File: src/rtl/gcd_control_pkg.sv
// Shared definitions for the GCD controller: state encoding, control-word
// layout, default sizing and the Moore output decode.
package gcd_control_pkg;

  localparam int unsigned ITER_W_DEF   = 16;
  localparam int unsigned MAX_ITER_DEF = 32'h0000_FFFF;

  typedef enum logic [2:0] {
    S_IDLE  = 3'd0,
    S_LOAD  = 3'd1,
    S_TEST  = 3'd2,
    S_UPDX  = 3'd3,
    S_UPDY  = 3'd4,
    S_STORE = 3'd5,
    S_DONE  = 3'd6,
    S_ERR   = 3'd7
  } state_t;

  typedef struct packed {
    logic xmsel;
    logic ymsel;
    logic xld;
    logic yld;
    logic gld;
    logic busy;
    logic done;
    logic err;
  } ctl_t;

  // Output word for a given state; mux selects stay on the subtract path
  // everywhere except LOAD.
  function automatic ctl_t decode(input state_t s);
    ctl_t c;
    c = '0;
    case (s)
      S_LOAD: begin
        c.xmsel = 1'b1;
        c.ymsel = 1'b1;
        c.xld   = 1'b1;
        c.yld   = 1'b1;
        c.busy  = 1'b1;
      end
      S_TEST:  c.busy = 1'b1;
      S_UPDX: begin
        c.xld  = 1'b1;
        c.busy = 1'b1;
      end
      S_UPDY: begin
        c.yld  = 1'b1;
        c.busy = 1'b1;
      end
      S_STORE: begin
        c.gld  = 1'b1;
        c.busy = 1'b1;
      end
      S_DONE:  c.done = 1'b1;
      S_ERR:   c.err  = 1'b1;
      default: c = '0;
    endcase
    return c;
  endfunction

endpackage

File: src/rtl/gcd_control_iter_counter.sv
// Iteration counter for the GCD controller: synchronous zero on run start,
// increment per update step, and a compare flag against the step limit.
module gcd_control_iter_counter
  import gcd_control_pkg::*;
#(
  parameter int unsigned ITER_W   = ITER_W_DEF,
  parameter int unsigned MAX_ITER = MAX_ITER_DEF
) (
  input  logic              clk,
  input  logic              rst,
  input  logic              zero,
  input  logic              inc,
  output logic [ITER_W-1:0] cnt,
  output logic              at_max
);

  localparam logic [ITER_W-1:0] MAX_C = ITER_W'(MAX_ITER);

  // Count update steps; zero has priority so a restart always begins at 0.
  always_ff @(posedge clk or posedge rst) begin
    if (rst) begin
      cnt <= '0;
    end else if (zero) begin
      cnt <= '0;
    end else if (inc) begin
      cnt <= cnt + 1'b1;
    end
  end

  // Timeout flag, evaluated in TEST before the next step is taken.
  always_comb begin
    at_max = (cnt == MAX_C);
  end

endmodule

File: src/rtl/gcd_control.sv
// Moore FSM controller for a subtractive-Euclid GCD datapath with a
// go/busy/done/err handshake and an iteration-limit timeout.
module gcd_control
  import gcd_control_pkg::*;
#(
  parameter int unsigned ITER_W   = ITER_W_DEF,
  parameter int unsigned MAX_ITER = MAX_ITER_DEF
) (
  input  logic              clk,
  input  logic              clr,
  input  logic              go,
  input  logic              eqflg,
  input  logic              ltflg,
  output logic              xmsel,
  output logic              ymsel,
  output logic              xld,
  output logic              yld,
  output logic              gld,
  output logic              busy,
  output logic              done,
  output logic              err,
  output logic [ITER_W-1:0] iter_cnt
);

  state_t state;
  state_t nxt;
  ctl_t   ctl;
  logic   go_q;
  logic   start;
  logic   accept;
  logic   at_max;
  logic   step;

  always_comb begin
    start  = go & ~go_q;
    accept = start & ((state == S_IDLE) | (state == S_ERR));
    step   = (state == S_UPDX) | (state == S_UPDY);
  end

  // Next-state selection; eqflg is checked before the timeout so a run that
  // converges on the final allowed step still completes.
  always_comb begin
    nxt = state;
    case (state)
      S_IDLE:  if (accept) nxt = S_LOAD;
      S_LOAD:  nxt = S_TEST;
      S_TEST: begin
        if (eqflg)       nxt = S_STORE;
        else if (at_max) nxt = S_ERR;
        else if (ltflg)  nxt = S_UPDY;
        else             nxt = S_UPDX;
      end
      S_UPDX:  nxt = S_TEST;
      S_UPDY:  nxt = S_TEST;
      S_STORE: nxt = S_DONE;
      S_DONE:  nxt = S_IDLE;
      S_ERR:   if (accept) nxt = S_LOAD;
      default: nxt = S_IDLE;
    endcase
  end

  // State, go edge history and registered Moore outputs; outputs are decoded
  // from the next state so they line up with the state register.
  always_ff @(posedge clk or posedge clr) begin
    if (clr) begin
      state <= S_IDLE;
      go_q  <= 1'b0;
      ctl   <= '0;
    end else begin
      state <= nxt;
      go_q  <= go;
      ctl   <= decode(nxt);
    end
  end

  gcd_control_iter_counter #(
    .ITER_W   (ITER_W),
    .MAX_ITER (MAX_ITER)
  ) u_iter (
    .clk    (clk),
    .rst    (clr),
    .zero   (accept),
    .inc    (step),
    .cnt    (iter_cnt),
    .at_max (at_max)
  );

  always_comb begin
    xmsel = ctl.xmsel;
    ymsel = ctl.ymsel;
    xld   = ctl.xld;
    yld   = ctl.yld;
    gld   = ctl.gld;
    busy  = ctl.busy;
    done  = ctl.done;
    err   = ctl.err;
  end

endmodule
File: config.mk
export PLATFORM = ihp-sg13g2
export DESIGN_NAME = gcd_control
export DESIGN_NICKNAME = d
export VERILOG_FILES = /design/src/rtl/gcd_control_pkg.sv /design/src/rtl/gcd_control_iter_counter.sv /design/src/rtl/gcd_control.sv
export SDC_FILE = /design/constraint.sdc
export NUM_CORES = 1
export LEC_CHECK = 0
export BUFFER_PORTS_ARGS = -buffer_cell sg13g2_buf_2
export CAP_MARGIN = 40
export CORE_MARGIN = 30
export CORE_UTILIZATION = 35
export DETAILED_ROUTE_END_ITERATION = 16
export GPL_TIMING_DRIVEN = 1
export PLACE_DENSITY_LB_ADDON = 0.2
export SLEW_MARGIN = 20
export SYNTH_ARGS = -nofsm -noshare
export SYNTH_HDL_FRONTEND = slang
export SYNTH_SLANG_ARGS = --single-unit
File: constraint.sdc
create_clock -name clk -period 2.9 [get_ports clk]
set_input_delay 0.435 -clock clk [delete_from_list [all_inputs] [get_ports clk]]
set_output_delay 0.435 -clock clk [all_outputs]
set_load 0.01 [all_outputs]
==> results of run 1 <==
## path summary, 6_finish.rpt
check / end / from / depth (start not counted) / slack [ps]
setup / recovery: u_iter.cnt[12] / state[2] / 6 / 1560
hold / removal: u_iter.cnt[10] / u_iter.cnt[10] / 1 / 330
setup reg to reg: u_iter.cnt[12] / state[2] / 6 / 1560
hold reg to reg: u_iter.cnt[10] / u_iter.cnt[10] / 1 / 330
max in group asynchronous: u_iter.cnt[14] / clr / 3 / 2050
min in group asynchronous: u_iter.cnt[2] / clr / 2 / 560
## sequential cells by signal, indices dropped and copies added (netlist names)
name / cells
gld: 1
yld: 1
u_iter.cnt: 16
err: 1
busy: 1
go_q: 1
done: 1
xld: 1
state: 3
xmsel: 1
## stage by stage
| stage | instances | setup slack [ps] |
|---|---|---|
| after detailed placement | 169 | 1572 |
| after floorplan | 137 | 1792 |
| after CTS | 175 | 1569 |
| after global routing | 175 | 1471 |
| after global placement | 169 | 1635 |
| final | 175 | 1559 |
## worst max-delay path, stage by stage, from the launching register on
cell and delay (ps):
dfrbpq_1 260, nand2b_1 100, o21ai_1 310, buf_1 210
nand4_1 140, xor2_1 120, nor2_1 70
## layer usage
metal	routed length, µm	global-route usage (%)	part of all wire [%]	vias up
Metal4	31	0	0.71	0
Metal5	0	0	0	-
Metal3	1910	4.792	44	11
Metal1	-	-	-	563
Metal2	2422	8.090	55	456
## logic make-up after synthesis
| logic type | synth area share [%] |
|---|---|
| and+or+nand+nor | 26.63 |
| DFF | 55.15 |
| AOI/OAI and AO/OA | 6.048 |
| xor gates and xnor gates | 7.867 |
| buffers and inverters | 4.312 |
## power by group through the flow
stage | registers, W | logic (W) | clock network, W
floorplan | 0.000672 | 0.000158 | 0
global placement | 0.000674 | 0.000235 | 0
detailed placement | 0.000674 | 0.000240 | 0
CTS | 0.000666 | 0.000241 | 0.000150
global route | 0.000674 | 0.000266 | 0.000162
finish | 0.000667 | 0.000235 | 0.000143
## cell usage in the layout, fill, tap and decap left out, types with 4 or more instances in the layout
cell type / count
buf_2: 28
nor2_1: 18
nand3_1: 8
nand2_1: 8
o21ai_1: 11
nand4_1: 8
xnor2_1: 4
buf_4: 5
dfrbpq_1: 27
xor2_1: 9
nand3b_1: 4
and2_1: 4
inv_1: 8
buf_1: 10
## layout make-up
| type | count | area [µm²] |
|---|---|---|
| multi-input combinational | 97 | 972.5 |
| sequential | 27 | 1323 |
| fill | 404 | 3778 |
| timing repair buffer | 38 | 326.6 |
| clock inverter | 1 | 5.443 |
| clock buffer | 5 | 72.58 |
| inverter | 7 | 38.10 |
==> metrics.md, run 1 <==
| Metric | Value |
|---|---|
| Setup_tns | `0 ps` |
| Sequential area share after synthesis | `55.15%` |
| Worst Path Max Fanout | `8` |
| Final GP Congestion | `0.4858` |
| Tmin final | `1341 ps` |
| CTS resizes | `0` |
| TritonCTS Buffers | `5` |
| Worst vdd ir | `0.001805 V` |
| CTS root buffer | `buf_4` |
| CTS tree | `built` |
| Die Width | `142.8 µm` |
| Synthesized flop and latch total | `27` |
| Layout cell share with drive strength beyond 1 | `21.14%` |
| Initial DRC count | `76` |
| Sw frac | `25.34%` |
| Clk sink count | `27` |
| Rows | `21` |
| RSZ-0062 raised after global routing | `no` |
| Max-fanout violation count | `0` |
| Worst slew margin | `86.03%` |
| Leakage power | `247.2 nW` |
| Slew Limit Fails | `0` |
| Dpl cell area | `0.002660 mm²` |
| Register share of total power | `63.8%` |
| Layout Utilization | `42.02%` |
| DP Wirelength | `3501 µm` |
| Int Power | `0.0007802 W` |
| Max Fclk | `0.7458 GHz` |
| Period utilization | `46.23%` |
| Area delta synth->final | `14.15%` |
| GRT Total Usage | `3.129%` |
| Final hold slack | `331.5 ps` |
| Yosys warns | `1` |
| Pin count of the biggest net entering global routing | `9` |
| Post-synth top area cell | `dfrbpq_1` |
| Synth top area cells | `dfrbpq_1 (55%), nor2_1 (5.4%), xor2_1 (5.4%)` |
| Post-synthesis instance total | `137` |
| Vias per inst | `5.886` |
| CP Capture Type | `flop` |
| Total Power | `0.001045 W` |
| Worst path arrival time | `1420 ps` |
| Routed WL | `4364 µm` |
| Distinct cells, synth | `27` |
| Antenna violations before repair | `0` |
| Initial core utilization | `36.81%` |
| Area of the core | `0.006516 mm²` |
| Hold crit path type | `flop to flop` |
| Die footprint | `0.02039 mm²` |
| Worst-Margin Slew | `350.3 ps` |
| First-pass GRT wire length | `6904 µm` |
| Total gr overflow | `0` |
| Syn Area/Cell | `17.51 µm²` |
| Top-area cell type share of the netlist area | `55.15%` |
| Syn Nets | `142` |
| CP required | `2970 ps` |
| CP Class | `flop to flop` |
| Most common cell in the netlist | `dfrbpq_1` |
| Clk slew on worst S/H paths | `50 ps` |
| Pre-Repair DR Iteration Count | `4` |
| Clock network power share | `13.7%` |
| Io pins | `29` |
| Logic pwr share | `22.5%` |
| Latest clock arrival within the worst-skew pair | `200 ps` |
| Post-synth top cells | `dfrbpq_1 (27), nor2_1 (18), o21ai_1 (11)` |
| Final nets | `181` |
| Die height | `142.8 µm` |
| N_diodes | `0` |
| Vias in the first global route | `1101` |
| Status | `completed` |
| Net Sw Power | `0.0002649 W` |
| Final hold viol count | `0` |
| Max-cap violations | `0` |
| N_taps | `0` |
| Clock Skews | `6.238 ps` |
| DR DRC count | `0` |
| Post-route ant nets | `0` |
| # setup viols final | `0` |
| Power Density | `381.8 mW/mm²` |
| Synthesized area | `0.002399 mm²` |
| Ys flop type | `dfrbpq_1` |
| Startpoint types | `flop` |
| # port buffers | `28` |
| CTS Hold Bufs | `0` |
| Post-route cell area | `0.002738 mm²` |
| Max Root-Sink Buffers | `2` |
| Total number of vias | `1030` |
| Setup bufs post-CTS | `0` |
| H-tree level count | `2` |
| WL/cell | `24.94 µm` |
Note: power is estimated with default switching activity, not from simulation.
==> run 2, diff against run 1 <==
Clock period 2.9 ns to 1.1 ns, I/O delays scaled along.
==> run 2 against run 1 <==
Largest power group unchanged. Clock skew decreased by 0.80 ps. Sequential cell count stayed put. Combinational power rose to 3.4 times the previous value. Routed wire length increased by 5.8%. Die area stayed put. First-iteration DRC count decreased by 43%. Count of clock-buffer cells in the layout unchanged. Largest cell class unchanged. Critical path depth is the same. Highest routed layer unchanged. Worst hold slack got worse by 270 ps. Global-route usage barely moved.
==> metrics.md, run 2 (synthesized netlist as in run 1, its figures left out) <==
| Metric | Value |
|---|---|
| Status | `completed` |
| CP Class | `flop to flop` |
| Initial DRC count | `43 (-43%)` |
| Layout Cells excl Fill | `197 (+13%)` |
| Place WS | `15.76 ps (-1556 ps)` |
| CP required | `1180 ps (-1790 ps)` |
| Worst path most repeated cell | `nand4_1` |
| # setup viols final | `0 (unchanged)` |
| CP Capture Type | `flop` |
| Layout cell share with drive strength beyond 1 | `23.86% (+2.7 points)` |
| Worst slew margin | `90.86% (+4.8 points)` |
| Total number of vias | `1096 (+6.4%)` |
| DP Wirelength | `3693 µm (+5.5%)` |
| Worst-Margin Slew | `229.1 ps (-121.3 ps)` |
| Area of the core | `0.006516 mm² (unchanged)` |
| Routed WL | `4616 µm (+5.8%)` |
| Total gr overflow | `0 (unchanged)` |
| Vias per inst | `5.563 (-5.5%)` |
| TritonCTS Buffers | `5 (unchanged)` |
| Tmin final | `1049 ps (-292.1 ps)` |
| Worst path arrival time | `1130 ps (-290 ps)` |
| Die footprint | `0.02039 mm² (unchanged)` |
| # port buffers | `28 (unchanged)` |
| Max stage delay cell, worst path | `dfrbpq_1` |
| Worst R2R Path Depth | `6 (unchanged)` |
| Power Density | `980.6 mW/mm² (+160%)` |
| Pin count of the biggest net entering global routing | `9 (unchanged)` |
| Max Root-Sink Buffers | `2 (unchanged)` |
| CTS tree | `built` |
| Initial core utilization | `36.81% (unchanged)` |
| Commonest cells after routing, fill and taps aside | `buf_2 (35), dfrbpq_1 (25), buf_1 (24)` |
| CP max stage delay | `190 ps (-120 ps)` |
| Period utilization | `95.34% (+49 points)` |
| Pre-Repair DR Iteration Count | `4 (unchanged)` |
| Slew Limit Fails | `0 (unchanged)` |
| Top reg by flops | `u_iter.cnt` |
| H-tree level count | `2 (unchanged)` |
| Largest register FFs | `16 (unchanged)` |
| Family with the most delay on the worst path | `simple AND/OR/NAND/NOR gates` |
| CP cell instances | `nand4_1, nor3_2, buf_2, nand4_1, xor2_1, nor2_1` |
| GRT Total Usage | `3.169% (+0.040 points)` |
| Total Power | `0.002873 W (+170%)` |
| Setup_tns | `0 ps (unchanged)` |
| Clk slew on worst S/H paths | `50 ps (about the same)` |
| RSZ-0062 raised after global routing | `yes` |
| Leakage power | `238.4 nW (-3.6%)` |
| Max Fclk | `0.9536 GHz (+28%)` |
| Startpoint types | `flop` |
| Final nets | `203 (+12%)` |
| Area delta synth->final | `22.16%` |
| Final GP Congestion | `0.4787 (-1.5%)` |
| Hold crit path type | `input port to flop` |
| First-pass GRT wire length | `7077 µm (+2.5%)` |
| Antenna violations before repair | `0 (unchanged)` |
| N_taps | `0 (unchanged)` |
| Max-cap violations | `0 (unchanged)` |
| Largest registers | `u_iter.cnt (16), state (3)` |
| CTS root buffer | `buf_4` |
| Hold path depth | `1 (unchanged)` |
| Final WS setup | `51.31 ps (-1508 ps)` |
| Most common cell after layout, fill and taps aside | `buf_2` |
| Vias in the first global route | `1144 (+3.9%)` |
| Die height | `142.8 µm (unchanged)` |
| DR DRC count | `0 (unchanged)` |
| Total stage count of the critical path | `6 (unchanged)` |
| Buffer and inverter count on the worst path | `1 (unchanged)` |
| Placed insts | `188 (+11%)` |
| Rows | `21 (unchanged)` |
| Clock Skews | `5.433 ps (-0.8048 ps)` |
| Io pins | `29 (unchanged)` |
| Max-fanout violation count | `0 (unchanged)` |
| Final hold viol count | `0 (unchanged)` |
| Worst vdd ir | `0.003978 V (+120%)` |
| WL/cell | `23.43 µm (-6.0%)` |
| Latest clock arrival within the worst-skew pair | `200 ps (about the same)` |
| Die Width | `142.8 µm (unchanged)` |
| Worst Path Max Fanout | `6 (-2)` |
| N_diodes | `0 (unchanged)` |
| Post-route ant nets | `0 (unchanged)` |
| Clk sink count | `27 (unchanged)` |
==> run 2: worst register-to-register path, stage delays in order (launching register included) <==
cell and delay (ps):
dfrbpq_1 190, nand4_1 170, nor3_2 140, buf_2 130
nand4_1 130, xor2_1 120, nor2_1 50
==> run 2: path summary, 6_finish.rpt <==
path / startpoint / endpoint / slack [ps]
setup reg to reg: u_iter.cnt[0] / u_iter.cnt[12] / 50
min in group asynchronous: clr / u_iter.cnt[8] / 290
max in group asynchronous: clr / go_q / 520
hold reg to reg: state[0] / done / 340
hold / removal: go / go_q / 70
setup / recovery: u_iter.cnt[0] / u_iter.cnt[12] / 50
==> run 2: timing repair <==
action,CTS,global route
gates resized for setup,1,5
hold buffers,0,0
pin swaps,0,5
setup buffers,0,3
setup endpoints to repair,2,18
gates cloned,0,0
==> run 2: layout make-up <==
type	instances	area, µm²
inverter	7	38.10
clock buffer	5	72.58
fill	391	3585
clock inverter	1	5.443
sequential	27	1326
multi-input combinational	97	972.5
timing repair buffer	60	515.3
==> run 2: metal layers <==
| layer | GRT usage [%] | vias up | routed length (µm) |
|---|---|---|---|
| Metal4 | 0 | 0 | 70 |
| Metal5 | 0 | - | 0 |
| Metal3 | 5.303 | 13 | 2081 |
| Metal1 | - | 608 | - |
| Metal2 | 7.616 | 475 | 2464 |
==> run 2: through the flow <==
step / cell area (µm²) / hold WS, ps / util (%)
6_report: 2930 / 65.45 / 44.97
5_1_grt: 2930 / 43.23 / 44.97
4_1_cts: 2899 / 54.30 / 44.50
3_5_place_dp: 2820 / 271.2 / 43.27
3_3_place_gp: 2820 / 270.8 / 43.27
2_1_floorplan: 2399 / 197.2 / -
==> run 2: report_power, final <==
part | internal (W) | switching [W] | total (W)
sequential | 0.00163 | 0.0000795 | 0.00171
clock | 0.000171 | 0.000202 | 0.000373
combinational | 0.000341 | 0.000449 | 0.000790
total | 0.00214 | 0.000730 | 0.00287
==> run 3, diff against run 2 <==
Settings changed: CAP_MARGIN 40 to 15, SETUP_SLACK_MARGIN from default to 0.5.
==> run 3 against run 2 <==
Count of clock-buffer cells in the layout up 2. First-iteration DRC count up 100%. Via count up 14%. Die area unchanged. Sequential power up 2%. Non-clock buffer count up 22. Setup slack worse by 41 ps. Combinational power up 89%. Utilization up 12 points. Routed wire length up 22%. Register-to-register slack worse by 40 ps. Critical path type unchanged. Highest routed layer unchanged.
==> metrics.md, run 3 (synthesized netlist as in run 1, its figures left out) <==
| Metric | Value |
|---|---|
| Grt peak-use layer | `Metal2` |
| N_taps | `0 (unchanged)` |
| WL/cell | `25.48 µm (+8.7%)` |
| CTS Hold Bufs | `0 (unchanged)` |
| Largest registers | `u_iter.cnt (16), state (3)` |
| GRT Metal3 Usage | `5.550% (+0.25 points)` |
| CTS tree | `built` |
| Max-cap violations | `0 (unchanged)` |
| Worst path arrival time | `1170 ps (+40 ps)` |
| Leakage power | `212.5 nW (-11%)` |
| H-tree level count | `2 (unchanged)` |
| Routed WL | `5630 µm (+22%)` |
| Metal4 GRT Util | `0% (unchanged)` |
| Total Power | `0.003646 W (+27%)` |
| Max stage delay cell, worst path | `dfrbpq_2` |
| Clk slew on worst S/H paths | `50 ps (about the same)` |
| CP Class | `flop to flop` |
| Final hold viol count | `0 (unchanged)` |
| Die footprint | `0.02039 mm² (unchanged)` |
| GRT Total Usage | `3.700% (+0.53 points)` |
| Tmin final | `1089 ps (+40.53 ps)` |
| Family with the most delay on the worst path | `simple AND/OR/NAND/NOR gates` |
| DP Wirelength | `3807 µm (+3.1%)` |
| Top reg by flops | `u_iter.cnt` |
| Hold Crit Start | `go` |
| Clock Skews | `11.44 ps (+6.009 ps)` |
| N_diodes | `0 (unchanged)` |
| Pre-Repair DR Iteration Count | `4 (unchanged)` |
| RR Startpoint | `u_iter.cnt[5]` |
| # port buffers | `28 (unchanged)` |
| First-pass GRT wire length | `8294 µm (+17%)` |
| CP required | `1180 ps (about the same)` |
| CP cell instances | `nand4_1, nor3_2, buf_2, and3_2, buf_1, o21ai_1, nand3_1` |
| Worst slew margin | `91.72% (+0.86 points)` |
| Rows | `21 (unchanged)` |
| Vias per inst | `5.647 (+1.5%)` |
| TritonCTS Buffers | `5 (unchanged)` |
| Layout Utilization | `56.53% (+12 points)` |
| Max-fanout violation count | `0 (unchanged)` |
| Max Root-Sink Buffers | `2 (unchanged)` |
| Metal2 track demand over resource | `9.718% (+2.1 points)` |
| # setup viols final | `0 (unchanged)` |
| RSZ-0062 raised after global routing | `yes` |
| Startpoint types | `flop` |
| Latest clock arrival within the worst-skew pair | `200 ps (about the same)` |
| Post-route ant nets | `0 (unchanged)` |
| Layout cell share with drive strength beyond 1 | `45.25% (+21 points)` |
| Setup_tns | `0 ps (unchanged)` |
| CTS root buffer | `buf_4` |
| Final nets | `225 (+11%)` |
| Commonest cells after routing, fill and taps aside | `buf_1 (28), buf_2 (28), buf_8 (25)` |
| CP max stage delay | `210 ps (+20 ps)` |
| Period utilization | `99.02% (+3.7 points)` |
| Max Fclk | `0.9181 GHz (-3.7%)` |
| DR DRC count | `0 (unchanged)` |
| Clk sink count | `27 (unchanged)` |
| Vias in the first global route | `1248 (+9.1%)` |
| Initial core utilization | `36.81% (unchanged)` |
| Io pins | `29 (unchanged)` |
| Worst Path Max Fanout | `5 (-1)` |
| Worst-Margin Slew | `207.5 ps (-21.55 ps)` |
| Initial DRC count | `86 (+100%)` |
| Antenna violations before repair | `0 (unchanged)` |
| Critical path origin | `u_iter.cnt[5]` |
| Worst vdd ir | `0.009400 V (+140%)` |
| Final GP Congestion | `0.4902 (+2.4%)` |
| Pin count of the biggest net entering global routing | `9 (unchanged)` |
| Buffer and inverter count on the worst path | `2 (+1)` |
| Final hold slack | `61.54 ps (-3.904 ps)` |
| Die height | `142.8 µm (unchanged)` |
| CP Capture Type | `flop` |
| Slew Limit Fails | `0 (unchanged)` |
| Area of the core | `0.006516 mm² (unchanged)` |
| Power Density | `990.0 mW/mm² (+0.96%)` |
| Largest register FFs | `16 (unchanged)` |
| Total number of vias | `1248 (+14%)` |
| FILL cells | `342 (-13%)` |
| Status | `completed` |
| Hold crit path type | `input port to flop` |
| Total gr overflow | `0 (unchanged)` |
| Die Width | `142.8 µm (unchanged)` |
| Area delta synth->final | `53.56%` |
run 3: repair_timing:
item	CTS	global route
pin swaps	16	21
hold endpoints to repair	0	0
gates resized for setup	56	21
setup buffers	24	8
setup endpoints to repair	50	50
run 3: worst paths after layout:
path	end	slack, ps	cells after the start
max	state[1]	10	7
min	go_q	60	1
max reg2reg	state[1]	10	7
min reg2reg	u_iter.cnt[8]	340	2
max in group asynchronous	done	570	3
min in group asynchronous	u_iter.cnt[5]	250	2
run 3: cell type report:
class | count | area [µm²] | share of cell area [%]
Timing Repair Buffer | 82 | 1138 | 30.89
Clock inverter | 1 | 5.443 | 0.1478
Inverter | 7 | 45.36 | 1.232
Multi-Input combinational cell | 97 | 1052 | 28.57
Sequential cell | 27 | 1355 | 36.80
Clock buffer | 7 | 87.09 | 2.365
run 3: routing by layer:
layer,routed length (µm),up-vias
Metal1,-,659
Metal2,3337,573
Metal3,2226,16
Metal4,66,0
Metal5,0,-
run 3: report_power, final:
part           switching (W)  internal [W]
Combinational       0.000622      0.000867
Sequential          0.000102       0.00165
Clock               0.000211      0.000191
run 3: stage by stage:
stage          instance area [µm²]  setup WS, ps  std cells
3_3_place_gp                  2818         72.92        181
2_1_floorplan                 2439         82.88        137
5_1_grt                       3683        -65.88        221
4_1_cts                       3460         28.60        213
3_5_place_dp                  2818         31.44        181
6_report                      3683         10.78        221
